<file path="config.mk">
export PLATFORM = ihp-sg13g2
export DESIGN_NAME = vga_timing_gen
export DESIGN_NICKNAME = d
export VERILOG_FILES = /design/src/rtl/vga_timing_gen.sv
export SDC_FILE = /design/constraint.sdc
export NUM_CORES = 1
export LEC_CHECK = 0
export BUFFER_PORTS_ARGS = -buffer_cell sg13g2_buf_4
export CORE_MARGIN = 18
export CORE_UTILIZATION = 40
export CTS_BUF_LIST = sg13g2_buf_2
export DETAILED_ROUTE_END_ITERATION = 8
export GPL_ROUTABILITY_DRIVEN = 0
export PLACE_DENSITY = 0.66
export SLEW_MARGIN = 20
export SYNTH_ARGS = -nofsm -noshare
export SYNTH_HDL_FRONTEND = slang
export SYNTH_SLANG_ARGS = --single-unit
</file>
<file path="constraint.sdc">
create_clock -name i_Clk -period 1.88 [get_ports i_Clk]
set_clock_uncertainty 0.15 [all_clocks]
set_input_delay 0.282 -clock i_Clk [delete_from_list [all_inputs] [get_ports i_Clk]]
set_output_delay 0.282 -clock i_Clk [all_outputs]
set_load 0.03 [all_outputs]
</file>
<file path="src/rtl/vga_timing_gen.sv">
// Parametrised VGA raster timing generator with look-ahead coordinates,
// pixel-clock enable, line/frame start strobes and a gated colour output stage.
module vga_timing_gen #(
  parameter int unsigned COLOR_BITS  = 3,
  parameter int unsigned COUNT_BITS  = 12,
  parameter int unsigned H_VISIBLE   = 640,
  parameter int unsigned H_FRONT     = 18,
  parameter int unsigned H_SYNC      = 92,
  parameter int unsigned H_BACK      = 50,
  parameter int unsigned V_VISIBLE   = 480,
  parameter int unsigned V_FRONT     = 10,
  parameter int unsigned V_SYNC      = 2,
  parameter int unsigned V_BACK      = 33,
  parameter bit          HSYNC_POL   = 1'b0,
  parameter bit          VSYNC_POL   = 1'b0,
  parameter int unsigned LEAD_CYCLES = 2
) (
  input  logic                  i_Clk,
  input  logic                  i_Reset,
  input  logic                  i_Pix_En,
  input  logic [COLOR_BITS-1:0] i_Red,
  input  logic [COLOR_BITS-1:0] i_Grn,
  input  logic [COLOR_BITS-1:0] i_Blu,
  output logic [COUNT_BITS-1:0] o_X,
  output logic [COUNT_BITS-1:0] o_Y,
  output logic [COUNT_BITS-1:0] o_HCounter,
  output logic [COUNT_BITS-1:0] o_VCounter,
  output logic                  o_Active,
  output logic                  o_HSync,
  output logic                  o_VSync,
  output logic [COLOR_BITS-1:0] o_Red,
  output logic [COLOR_BITS-1:0] o_Grn,
  output logic [COLOR_BITS-1:0] o_Blu,
  output logic                  o_Frame_Start,
  output logic                  o_Line_Start
);

  localparam int unsigned HTotal = H_VISIBLE + H_FRONT + H_SYNC + H_BACK;
  localparam int unsigned VTotal = V_VISIBLE + V_FRONT + V_SYNC + V_BACK;

  localparam logic [COUNT_BITS-1:0] HLast       = COUNT_BITS'(HTotal - 1);
  localparam logic [COUNT_BITS-1:0] VLast       = COUNT_BITS'(VTotal - 1);
  localparam logic [COUNT_BITS-1:0] HVis        = COUNT_BITS'(H_VISIBLE);
  localparam logic [COUNT_BITS-1:0] VVis        = COUNT_BITS'(V_VISIBLE);
  localparam logic [COUNT_BITS-1:0] HSyncStart  = COUNT_BITS'(H_VISIBLE + H_FRONT);
  localparam logic [COUNT_BITS-1:0] HSyncEnd    = COUNT_BITS'(H_VISIBLE + H_FRONT + H_SYNC);
  localparam logic [COUNT_BITS-1:0] VSyncStart  = COUNT_BITS'(V_VISIBLE + V_FRONT);
  localparam logic [COUNT_BITS-1:0] VSyncEnd    = COUNT_BITS'(V_VISIBLE + V_FRONT + V_SYNC);
  localparam logic [COUNT_BITS-1:0] LeadX       = COUNT_BITS'(LEAD_CYCLES);
  localparam logic [COUNT_BITS-1:0] CountZero   = '0;

  logic [COUNT_BITS-1:0] h_q, h_d, v_q, v_d;
  logic [COUNT_BITS-1:0] x_q, x_d, y_q, y_d;
  logic                  active_q, active_d;
  logic                  hsync_q, hsync_d;
  logic                  vsync_q, vsync_d;
  logic [COLOR_BITS-1:0] red_q, red_d, grn_q, grn_d, blu_q, blu_d;
  logic                  line_start_q, line_start_d;
  logic                  frame_start_q, frame_start_d;

  always_comb begin
    h_d           = h_q;
    v_d           = v_q;
    x_d           = x_q;
    y_d           = y_q;
    active_d      = active_q;
    hsync_d       = hsync_q;
    vsync_d       = vsync_q;
    red_d         = red_q;
    grn_d         = grn_q;
    blu_d         = blu_q;
    // Strobes default low so they self-clear on every clock edge.
    line_start_d  = 1'b0;
    frame_start_d = 1'b0;

    if (i_Pix_En) begin
      if (h_q == HLast) begin
        h_d = CountZero;
        v_d = (v_q == VLast) ? CountZero : v_q + 1'b1;
      end else begin
        h_d = h_q + 1'b1;
      end

      // Look-ahead pair uses the same wrap rules, offset by LeadX from reset.
      if (x_q == HLast) begin
        x_d = CountZero;
        y_d = (y_q == VLast) ? CountZero : y_q + 1'b1;
      end else begin
        x_d = x_q + 1'b1;
      end

      active_d      = (h_q < HVis) && (v_q < VVis);
      hsync_d       = ((h_q >= HSyncStart) && (h_q < HSyncEnd)) ? HSYNC_POL : ~HSYNC_POL;
      vsync_d       = ((v_q >= VSyncStart) && (v_q < VSyncEnd)) ? VSYNC_POL : ~VSYNC_POL;
      red_d         = i_Red;
      grn_d         = i_Grn;
      blu_d         = i_Blu;
      line_start_d  = (h_q == CountZero);
      frame_start_d = (h_q == CountZero) && (v_q == CountZero);
    end
  end

  always_ff @(posedge i_Clk or posedge i_Reset) begin
    if (i_Reset) begin
      h_q           <= '0;
      v_q           <= '0;
      x_q           <= LeadX;
      y_q           <= '0;
      active_q      <= 1'b0;
      hsync_q       <= ~HSYNC_POL;
      vsync_q       <= ~VSYNC_POL;
      red_q         <= '0;
      grn_q         <= '0;
      blu_q         <= '0;
      line_start_q  <= 1'b0;
      frame_start_q <= 1'b0;
    end else begin
      h_q           <= h_d;
      v_q           <= v_d;
      x_q           <= x_d;
      y_q           <= y_d;
      active_q      <= active_d;
      hsync_q       <= hsync_d;
      vsync_q       <= vsync_d;
      red_q         <= red_d;
      grn_q         <= grn_d;
      blu_q         <= blu_d;
      line_start_q  <= line_start_d;
      frame_start_q <= frame_start_d;
    end
  end

  assign o_X           = x_q;
  assign o_Y           = y_q;
  assign o_HCounter    = h_q;
  assign o_VCounter    = v_q;
  assign o_Active      = active_q;
  assign o_HSync       = hsync_q;
  assign o_VSync       = vsync_q;
  assign o_Red         = red_q & {COLOR_BITS{active_q}};
  assign o_Grn         = grn_q & {COLOR_BITS{active_q}};
  assign o_Blu         = blu_q & {COLOR_BITS{active_q}};
  assign o_Frame_Start = frame_start_q;
  assign o_Line_Start  = line_start_q;

endmodule

</file>
After elaboration in Yosys (flattened, before gate mapping)
Cells that the tools add are included.
{"block": "totals", "ff_bits": 62, "in_bits": 12, "elab_cells": 45}
{"block": "classes", "addsub": 4, "n_lt_le_gt_ge": 6, "eq_ne": 4, "muxes": 8, "bitwise_logic": 3, "n_reduce_logical": 8}
{"cell": "$add 12x1->12 const B", "count": 4}
{"cell": "$eq 12x10->1 const B", "count": 4}
{"cell": "$mux 12", "count": 4}
{"cell": "$logic_not 12->1", "count": 2}
{"cell": "$lt 12x10->1 const B", "count": 2}
{"cell": "$lt 12x9->1 const B", "count": 2}
{"cell": "$ge 12x10->1 const B", "count": 1}
{"cell": "$ge 12x9->1 const B", "count": 1}
{"cell": "$and 3x3->3", "count": 3}
{"cell": "$logic_and 1x1->1", "count": 4}
{"cell": "$mux 1", "count": 4}
{"cell": "$reduce_and 2->1", "count": 2}

Depth between registers and ports, before layout
Gate-level depths: netlist (run 1).
{"block": "logic_depth", "word_depth": 3, "depth_mapped": 7, "ltp_nobuf": 5}

Worst setup path after synthesis (run 1)
No wires, ideal clock.
{"block": "synth_timing", "path_kind": "register to register", "start": "register h_q[1] (netlist: o_HCounter[1])", "end": "register v_q[11] (netlist: o_VCounter[11])", "setup_time_ns": 0.127, "arrival_time_ns": 1.158, "t_required_ns": 1.603, "path_slack_ns": 0.445, "stages_incl_launch_ff": 6, "n_path_buf": 0, "cell_sequence": "dfrbpq_1 and4_1 nand3_1 nor3_2 nand4_1 xnor2_1"}
{"block": "synth_via", "elab_chain_cells": 2}
{"item": "start: declaration", "line": "52", "rtl": "logic [COUNT_BITS-1:0] h_q, h_d, v_q, v_d;"}
{"item": "start signal: assignment", "line": "105", "rtl": "h_q <= '0;"}
{"item": "start signal: assignment", "line": "118", "rtl": "h_q <= h_d;"}
{"item": "$eq 12x10->1", "line": "77", "rtl": "if (h_q == HLast) begin"}
{"item": "$reduce_and 2->1 (no source line)"}
{"item": "end signal: assignment", "line": "119", "rtl": "v_q <= v_d;"}
{"item": "end: declaration", "line": "52"}
No other way between the ends.
A chain may end at the register's enable or synchronous reset.

==> impl_metrics.env, run 1 <==
export IMPL_grt_pass1_vias=2352
export IMPL_initial_utilization_pct=40.48
export IMPL_dieHeight_um=150.5
export IMPL_clk_path_buf_depth=2
export IMPL_ys_flop_type="dfrbpq_1"
export IMPL_relSlewSlack_pct=88.80
export IMPL_ios=74
export IMPL_syn_instance_count=272
export IMPL_critPathRequiredTime_ns=1.93
export IMPL_synth_xor_area_share_pct=9.965
export IMPL_cts_resized_gates=0
export IMPL_die_area_mm2=0.02265
export IMPL_synth_cell_area_mm2=0.005244
export IMPL_power_total_uw=3172
export IMPL_wl_per_cell_um=25.85
export IMPL_yosys_area_top_type="dfrbpq_1"
export IMPL_synthTopCellsByArea="dfrbpq_1 (58%), xnor2_1 (6.6%), xor2_1 (3.3%)"
export IMPL_route_detailed_drc=0
export IMPL_cp_start_kind="input port"
export IMPL_coreArea_mm2=0.01295
export IMPL_syn_avg_cell_area_um2=19.28
export IMPL_cts_tree="done"
export IMPL_synth_warnings=1
export IMPL_setup_violations=0
export IMPL_intPower_uw=2445
export IMPL_htree_levels=4
export IMPL_drtPass1Iterations=4
export IMPL_holdCritPathClass="reg2reg"
export IMPL_synth_common_cells="dfrbpq_1 (62), xnor2_1 (24), nand2_1 (22), o21ai_1 (17), nand3_1 (15)"
export IMPL_num_antenna_cells=0
export IMPL_clkPwrFrac_pct=14.8
export IMPL_chipWidth_um=150.5
export IMPL_pwr_share_seq_pct=67.0
export IMPL_yosysTopAreaCellShare_pct=57.92
export IMPL_drt_wl_total_um=9952
export IMPL_dpl_cell_count=355
export IMPL_postRouteAntennaNets=0
export IMPL_swShare_pct=22.92
export IMPL_muxShareOfSynthArea_pct=3.114
export IMPL_hold_violations=0
export IMPL_antenna_found_initial=0
export IMPL_final_cells=385
export IMPL_grt_max_degree=17
export IMPL_hold_slack_ns=0.1493
export IMPL_drv_fanout=1
export IMPL_cts_setup_buffers=0
export IMPL_portBuffers=73
export IMPL_leakagePower_uw=0.4327
export IMPL_drtIter0Drc=135
export IMPL_path_clk_slew_ns=0.05
export IMPL_status="complete, but fails checks"
export IMPL_synth_most_common_cell="dfrbpq_1"
export IMPL_synth_simple_area_share_pct=21.73
export IMPL_overflow=0
export IMPL_num_rows=30
export IMPL_setup_tns_ns=0
export IMPL_synth_compound_area_share_pct=4.671
export IMPL_avgViaCountPerCell=6.000
export IMPL_max_freq_mhz=590.3
export IMPL_power_density_mw_per_mm2=473.3
export IMPL_detailed_place_hpwl_um=7631
export IMPL_irDropWorstVdd_mv=5.228
export IMPL_drive_above_1_share_pct=24.42
export IMPL_areaGrowthSynthToFinish_pct=27.82
export IMPL_clock_sinks=62
export IMPL_syn_num_nets=284
export IMPL_ys_ff_latch=62
export IMPL_synth_comb_area_leader="simple AND/OR/NAND/NOR gates"
export IMPL_critPathMaxFanout=7
export IMPL_synth_distinct_cells=26
export IMPL_worstMarginPinSlew_ns=0.2808
export IMPL_cts_root_buf="buf_2"
export IMPL_violations="max-fanout violations"
export IMPL_vias=2310
export IMPL_clock_latency_ns=0.33
export IMPL_pwr_share_comb_pct=18.2
export IMPL_criticalPathCategory="in2reg"
export IMPL_final_nets=397
export IMPL_fin_crit_sh_pct=90.11
export IMPL_fin_crit_ns=1.694
export IMPL_rsz0062_at_grt="no"
export IMPL_drv_slew=0
export IMPL_cts_made_buffers=17
export IMPL_ys_seq_area_share_pct=57.92
export IMPL_endpoint_kind="register"
export IMPL_grtUsageTotal_pct=6.273
export IMPL_power_switching_uw=727.0
export IMPL_tap_cells=0
export IMPL_drv_cap=0
export IMPL_crit_arrival_ns=1.75
export IMPL_grt_pass1_wl_um=15420
export IMPL_r2r_slack_ns=0.39
==> registers in the layout, indices dropped and copies added (netlist names) <==
signal	count
o_Line_Start	1
red_q	3
o_VSync	1
o_HSync	1
o_Active	1
blu_q	3
o_VCounter	12
grn_q	3
o_X	12
o_Frame_Start	1
o_HCounter	12
o_Y	12
==> kinds of logic (layout without fill, tap and decap cells) <==
kind of cell,after synthesis,in the layout
flops,62,62
mux,9,9
compound gates,25,25
buf+inv,19,132
xor+xnor,36,36
simple gates,121,121
==> per-layer routing <==
| metal | share of wire [%] | GRT usage, % | up-vias | routed length [µm] |
|---|---|---|---|---|
| Metal5 | 0.020 | 0 | - | 2 |
| Metal4 | 1.5 | 0 | 2 | 148 |
| Metal3 | 41 | 9.091 | 44 | 4049 |
| Metal2 | 58 | 16.91 | 1047 | 5750 |
| Metal1 | - | - | 1217 | - |
==> area by class of cell <==
| cell class | instances | area, µm² |
|---|---|---|
| flip-flops and latches | 62 | 3037 |
| clock inverters | 2 | 10.89 |
| inverters | 11 | 59.88 |
| repair buffers | 102 | 1370 |
| clock buffers | 17 | 154.2 |
| multi-input cells | 191 | 2070 |
| fillers | 733 | 6252 |
==> placed cells by master, fill, tap and decap left out, drive strengths merged <==
cell         instances
a21o                 5
a21oi                3
and2                13
and3                 4
and4                 5
buf                108
dfrbpq              62
dlygate4sd3         11
inv                 13
mux2                 9
nand2               24
nand2b               5
nand3               15
nand4               14
nor2                14
nor2b                1
nor3                15
nor4                 9
o21ai               17
or2                  1
or4                  1
xnor2               24
xor2                12
==> per-stage QoR <==
stage / utilization [%] / instance area [µm²] / setup slack [ns]
finish: 51.74 / 6702 / 0.1859
floorplan: - / 5244 / 0.1526
CTS: 51.61 / 6686 / 0.1910
detailed placement: 49.08 / 6358 / 0.2641
global route: 51.74 / 6702 / 0.07484
global placement: 49.08 / 6358 / 0.3190
==> worst max-delay path: stages <==
cell	delay, ns
dlygate4sd3_1	0.37
buf_4	0.12
buf_1	0.16
nand4_1	0.22
nor3_1	0.27
nand4_1	0.20
xnor2_1	0.12
==> worst paths after layout <==
kind,start,endpoint,cells after the start
setup / recovery,i_Pix_En,o_HCounter[11],7
hold / removal,o_X[2],o_X[2],1
setup reg to reg,o_HCounter[1],o_VCounter[11],5
hold reg to reg,o_X[2],o_X[2],1
max in group asynchronous,i_Reset,o_X[5],5
min in group asynchronous,i_Reset,o_VCounter[7],3
==> power by group through the flow <==
stage / Combinational [µW] / Clock [µW] / Sequential, µW
after floorplan: 206 / 0 / 2240
after global placement: 566 / 0 / 2150
after detailed placement: 574 / 0 / 2150
after CTS: 590 / 486 / 2120
after global routing: 620 / 547 / 2140
final: 578 / 469 / 2130
==> repair_timing <==
item,in CTS,in global routing
endpoints found under the hold margin,10,1
hold buffers,10,1
endpoints found under the setup margin,0,0
Note: power is estimated with default switching activity, not from simulation.
==> inputs of run 2 (changes only) <==
Settings changed: BUFFER_PORTS_ARGS -buffer_cell sg13g2_buf_4 to unset, CORE_UTILIZATION 40 to 35, DONT_BUFFER_PORTS set to 1, PLACE_DENSITY 0.66 to 0.54, TNS_END_PERCENT set to 20.
==> impl_metrics.env, run 2 (synthesis results as in run 1) <==
export IMPL_initial_utilization_pct=35.56
export IMPL_reg2reg_depth=5
export IMPL_drive_above_1_share_pct=6.306
export IMPL_final_nets=345
export IMPL_cts_resized_gates=0
export IMPL_hold_violations=0
export IMPL_rr_startpoint="o_X[0]"
export IMPL_swShare_pct=22.75
export IMPL_cp_start_kind="input port"
export IMPL_violations="max-fanout violations"
export IMPL_fin_crit_ns=1.728
export IMPL_final_cells=333
export IMPL_fill_cells=906
export IMPL_pwr_share_seq_pct=71.3
export IMPL_endpoint_kind="register"
export IMPL_vias=2102
export IMPL_fin_crit_sh_pct=91.90
export IMPL_clkPwrFrac_pct=15.3
export IMPL_power_switching_uw=691.9
export IMPL_wl_per_cell_um=30.02
export IMPL_overflow=0
export IMPL_regToRegEndpoint="o_X[11]"
export IMPL_path_clk_slew_ns=0.05
export IMPL_setup_tns_ns=0
export IMPL_wl_metal4_um=131
export IMPL_ctsHoldBuffers=22
export IMPL_postRouteAntennaNets=0
export IMPL_wl_metal2_um=5444
export IMPL_final_common_cell="dfrbpq_1"
export IMPL_grt_pass1_vias=2207
export IMPL_r2r_slack_ns=0.29
export IMPL_grtUsageTotal_pct=5.707
export IMPL_portBuffers=0
export IMPL_crit_end="o_X[11]"
export IMPL_antenna_found_initial=0
export IMPL_cts_root_buf="buf_2"
export IMPL_crit_arrival_ns=1.77
export IMPL_intPower_uw=2349
export IMPL_criticalPathCategory="in2reg"
export IMPL_critPathRequiredTime_ns=1.92
export IMPL_detailed_place_hpwl_um=7308
export IMPL_critPathMaxFanout=14
export IMPL_cts_made_buffers=17
export IMPL_cts_tree="done"
export IMPL_power_total_uw=3042
export IMPL_power_density_mw_per_mm2=516.0
export IMPL_htree_levels=4
export IMPL_drv_fanout=1
export IMPL_die_area_mm2=0.02509
export IMPL_clk_path_buf_depth=2
export IMPL_worstMarginPinSlew_ns=0.3406
export IMPL_hold_slack_ns=0.02892
export IMPL_leakagePower_uw=0.5796
export IMPL_grt_max_degree=17
export IMPL_drt_wl_total_um=9996
export IMPL_cts_setup_buffers=0
export IMPL_holdCritPathClass="in2reg"
export IMPL_pwr_share_comb_pct=13.4
export IMPL_num_rows=32
export IMPL_drv_slew=0
export IMPL_dieHeight_um=158.4
export IMPL_status="complete, but fails checks"
export IMPL_ios=74
export IMPL_coreArea_mm2=0.01475
export IMPL_drtIter0Drc=122
export IMPL_drtPass1Iterations=4
export IMPL_dpl_cell_count=292
export IMPL_tap_cells=0
export IMPL_wl_metal3_um=4420
export IMPL_rsz0062_at_grt="no"
export IMPL_areaGrowthSynthToFinish_pct=12.42
export IMPL_final_cell_mix="dfrbpq_1 (62), buf_1 (28), xnor2_1 (24), nand2_1 (22), dlygate4sd3_1 (22)"
export IMPL_holdPathStages=3
export IMPL_max_freq_mhz=578.8
export IMPL_route_detailed_drc=0
export IMPL_startpoint="i_Pix_En"
export IMPL_clock_latency_ns=0.32
export IMPL_final_core_util_pct=39.97
export IMPL_clock_sinks=62
export IMPL_grt_pass1_wl_um=15660
export IMPL_avgViaCountPerCell=6.312
export IMPL_drv_cap=0
export IMPL_setup_violations=0
export IMPL_irDropWorstVdd_mv=7.344
export IMPL_num_antenna_cells=0
export IMPL_chipWidth_um=158.4
export IMPL_worstHoldStart="i_Pix_En"
export IMPL_relSlewSlack_pct=86.41
run 2: changes by cell type in the layout (fill, tap and decap cells not counted), sizes merged:
cell         delta
buf            -63
dlygate4sd3    +11
run 2: worst max-delay path, stage by stage:
cell           delay, ns
dlygate4sd3_1       0.48
nand2_2             0.14
nor4_1              0.34
nand2_1             0.23
nor3_1              0.15
xor2_1              0.13
run 2: metrics by stage:
| stage | cell area, µm² | setup slack [ns] |
|---|---|---|
| final | 5895 | 0.1523 |
| after global placement | 5371 | 0.2871 |
| after detailed placement | 5371 | 0.2830 |
| after CTS | 5895 | 0.1372 |
| after global routing | 5895 | 0.03252 |
| after floorplan | 5244 | 0.1526 |
run 2: metal layers:
metal   GRT usage, %  part of all wire (%)  vias to the layer above
Metal1             -                     -                     1116
Metal2         14.36                    54                      956
Metal3         9.026                    44                       30
Metal4       0.08977                   1.3                        0
Metal5             0                     0                        -
run 2: area by class of cell:
| class | count | area, µm² | share of cell area [%] |
|---|---|---|---|
| timing repair buffer | 50 | 562.5 | 9.541 |
| clock buffer | 17 | 154.2 | 2.616 |
| sequential | 62 | 3037 | 51.52 |
| multi-input combinational | 191 | 2070 | 35.12 |
| inverter | 11 | 59.88 | 1.016 |
| clock inverter | 2 | 10.89 | 0.1847 |
run 2: how the worst min path moves through the flow:
| stage | endpoint | slack (ns) |
|---|---|---|
| 2_1_floorplan | o_VSync | 0.12 |
| 3_3_place_gp | o_X[1] | 0.14 |
| 3_5_place_dp | o_VSync | 0.15 |
| 4_1_cts | o_HCounter[4] | 0.03 |
| 5_1_grt | o_HCounter[4] | 0.007 |
| 6_report | o_HCounter[4] | 0.03 |
run 2: power by group through the flow:
| stage | sequential, µW | clock (µW) | combinational (µW) |
|---|---|---|---|
| after floorplan | 2240 | 0 | 206 |
| after global placement | 2200 | 0 | 343 |
| after detailed placement | 2210 | 0 | 345 |
| after CTS | 2180 | 492 | 413 |
| after global routing | 2190 | 550 | 451 |
| final | 2170 | 465 | 407 |
==> inputs of run 3 (changes only) <==
Settings changed: CORE_UTILIZATION 35 to 45, CTS_CLUSTER_SIZE set to 6, PLACE_DENSITY 0.54 to 0.65, SLEW_MARGIN 20 to unset.
==> impl_metrics.env, run 3 (synthesis results as in run 1) <==
export IMPL_areaGrowthSynthToFinish_pct=12.66
export IMPL_endpoint_kind="register"
export IMPL_hold_violations=0
export IMPL_postRouteAntennaNets=0
export IMPL_critPathRequiredTime_ns=1.94
export IMPL_hold_slack_ns=0.1003
export IMPL_cp_start_kind="input port"
export IMPL_drtIter0Drc=186
export IMPL_cp_slowest_cell="dlygate4sd3_1"
export IMPL_clock_sinks=62
export IMPL_cts_tree="done"
export IMPL_setup_violations=0
export IMPL_regToRegEndpoint="o_Y[7]"
export IMPL_num_antenna_cells=0
export IMPL_path_delay_family="simple AND/OR/NAND/NOR gates"
export IMPL_portBuffers=0
export IMPL_detailed_place_hpwl_um=7016
export IMPL_path_clk_slew_ns=0.06
export IMPL_coreArea_mm2=0.01138
export IMPL_slowest_delay_ns=0.47
export IMPL_final_common_cell="dfrbpq_1"
export IMPL_num_rows=28
export IMPL_routed_top_layer="Metal4"
export IMPL_drive_above_1_share_pct=6.907
export IMPL_fin_crit_ns=1.669
export IMPL_htree_levels=4
export IMPL_final_cell_mix="dfrbpq_1 (62), buf_1 (25), xnor2_1 (24), dlygate4sd3_1 (23), nand2_1 (22)"
export IMPL_die_area_mm2=0.02072
export IMPL_wl_metal4_um=165
export IMPL_drt_wl_total_um=10040
export IMPL_max_freq_mhz=599.3
export IMPL_setup_tns_ns=0
export IMPL_route_detailed_drc=0
export IMPL_violations="max-fanout violations"
export IMPL_initial_utilization_pct=46.08
export IMPL_power_density_mw_per_mm2=517.6
export IMPL_antenna_found_initial=0
export IMPL_status="complete, but fails checks"
export IMPL_startpoint="i_Pix_En"
export IMPL_overflow=0
export IMPL_final_nets=345
export IMPL_tap_cells=0
export IMPL_rsz0062_at_grt="no"
export IMPL_worstMarginPinSlew_ns=0.2991
export IMPL_clk_path_buf_depth=2
export IMPL_grt_pass1_vias=2134
export IMPL_holdCritPathClass="in2async"
export IMPL_drv_cap=0
export IMPL_wl_per_cell_um=30.14
export IMPL_criticalPathCategory="in2reg"
export IMPL_reg2reg_depth=6
export IMPL_drtPass1Iterations=4
export IMPL_irDropWorstVdd_mv=4.168
export IMPL_wl_metal3_um=4342
export IMPL_power_total_uw=3058
export IMPL_r2r_slack_ns=0.26
export IMPL_final_cells=333
export IMPL_dp_slack_ns=0.3302
export IMPL_relSlewSlack_pct=88.07
export IMPL_leakagePower_uw=0.3700
export IMPL_grt_pass1_wl_um=15260
export IMPL_worst_slack_ns=0.2114
export IMPL_ios=74
export IMPL_drv_slew=0
export IMPL_crit_arrival_ns=1.73
export IMPL_dieHeight_um=143.9
export IMPL_avgViaCountPerCell=6.375
export IMPL_wl_metal2_um=5529
export IMPL_grtUsageTotal_pct=6.972
export IMPL_path_buf_inv=2
export IMPL_rr_startpoint="o_X[5]"
export IMPL_dpl_cell_count=291
export IMPL_cts_root_buf="buf_2"
export IMPL_fin_crit_sh_pct=88.76
export IMPL_critPathMaxFanout=14
export IMPL_cts_made_buffers=17
export IMPL_worstPathCellList="dlygate4sd3_1 -> nand2_2 -> nor3_2 -> and2_1 -> buf_1 -> nand4_1 -> xnor2_1"
export IMPL_chipWidth_um=143.9
export IMPL_vias=2123
export IMPL_clock_latency_ns=0.33
export IMPL_grt_max_degree=17
export IMPL_drv_fanout=1
==> run 3: report_power, final <==
part	total, µW	switching (µW)	internal [µW]
Clock	476	298	178
Sequential	2140	156	1980
Combinational	441	251	190
Total	3060	705	2350
==> run 3: worst max path at each step <==
stage,to,depth (start not counted)
6_report,o_Y[7],7
5_1_grt,o_Y[7],7
4_1_cts,o_Y[7],7
3_5_place_dp,o_Y[7],6
3_3_place_gp,o_Y[7],6
2_1_floorplan,blu_q[0],1
==> run 3: per-stage QoR <==
step	instance area, µm²	util, %
global placement	5367	47.16
finish	5908	51.91
global route	5908	51.91
floorplan	5244	-
CTS	5891	51.77
detailed placement	5367	47.16
==> run 3: cell type report <==
class / count / area [µm²]
sequential: 62 / 3037
fill: 641 / 5472
multi-input combinational: 191 / 2070
clock buffer: 17 / 154.2
timing repair buffer: 50 / 575.2
inverter: 11 / 59.88
clock inverter: 2 / 10.89
==> run 3: timing repair <==
item	CTS	global route
gates resized for setup	0	0
hold buffers	22	1
hold endpoints to repair	17	1
setup buffers	0	0
==> run 3: layer usage <==
metal   vias to the layer above  GRT usage, %
Metal1                     1112             -
Metal4                        0             0
Metal5                        -             0
Metal2                      982         18.50
Metal3                       29         10.34
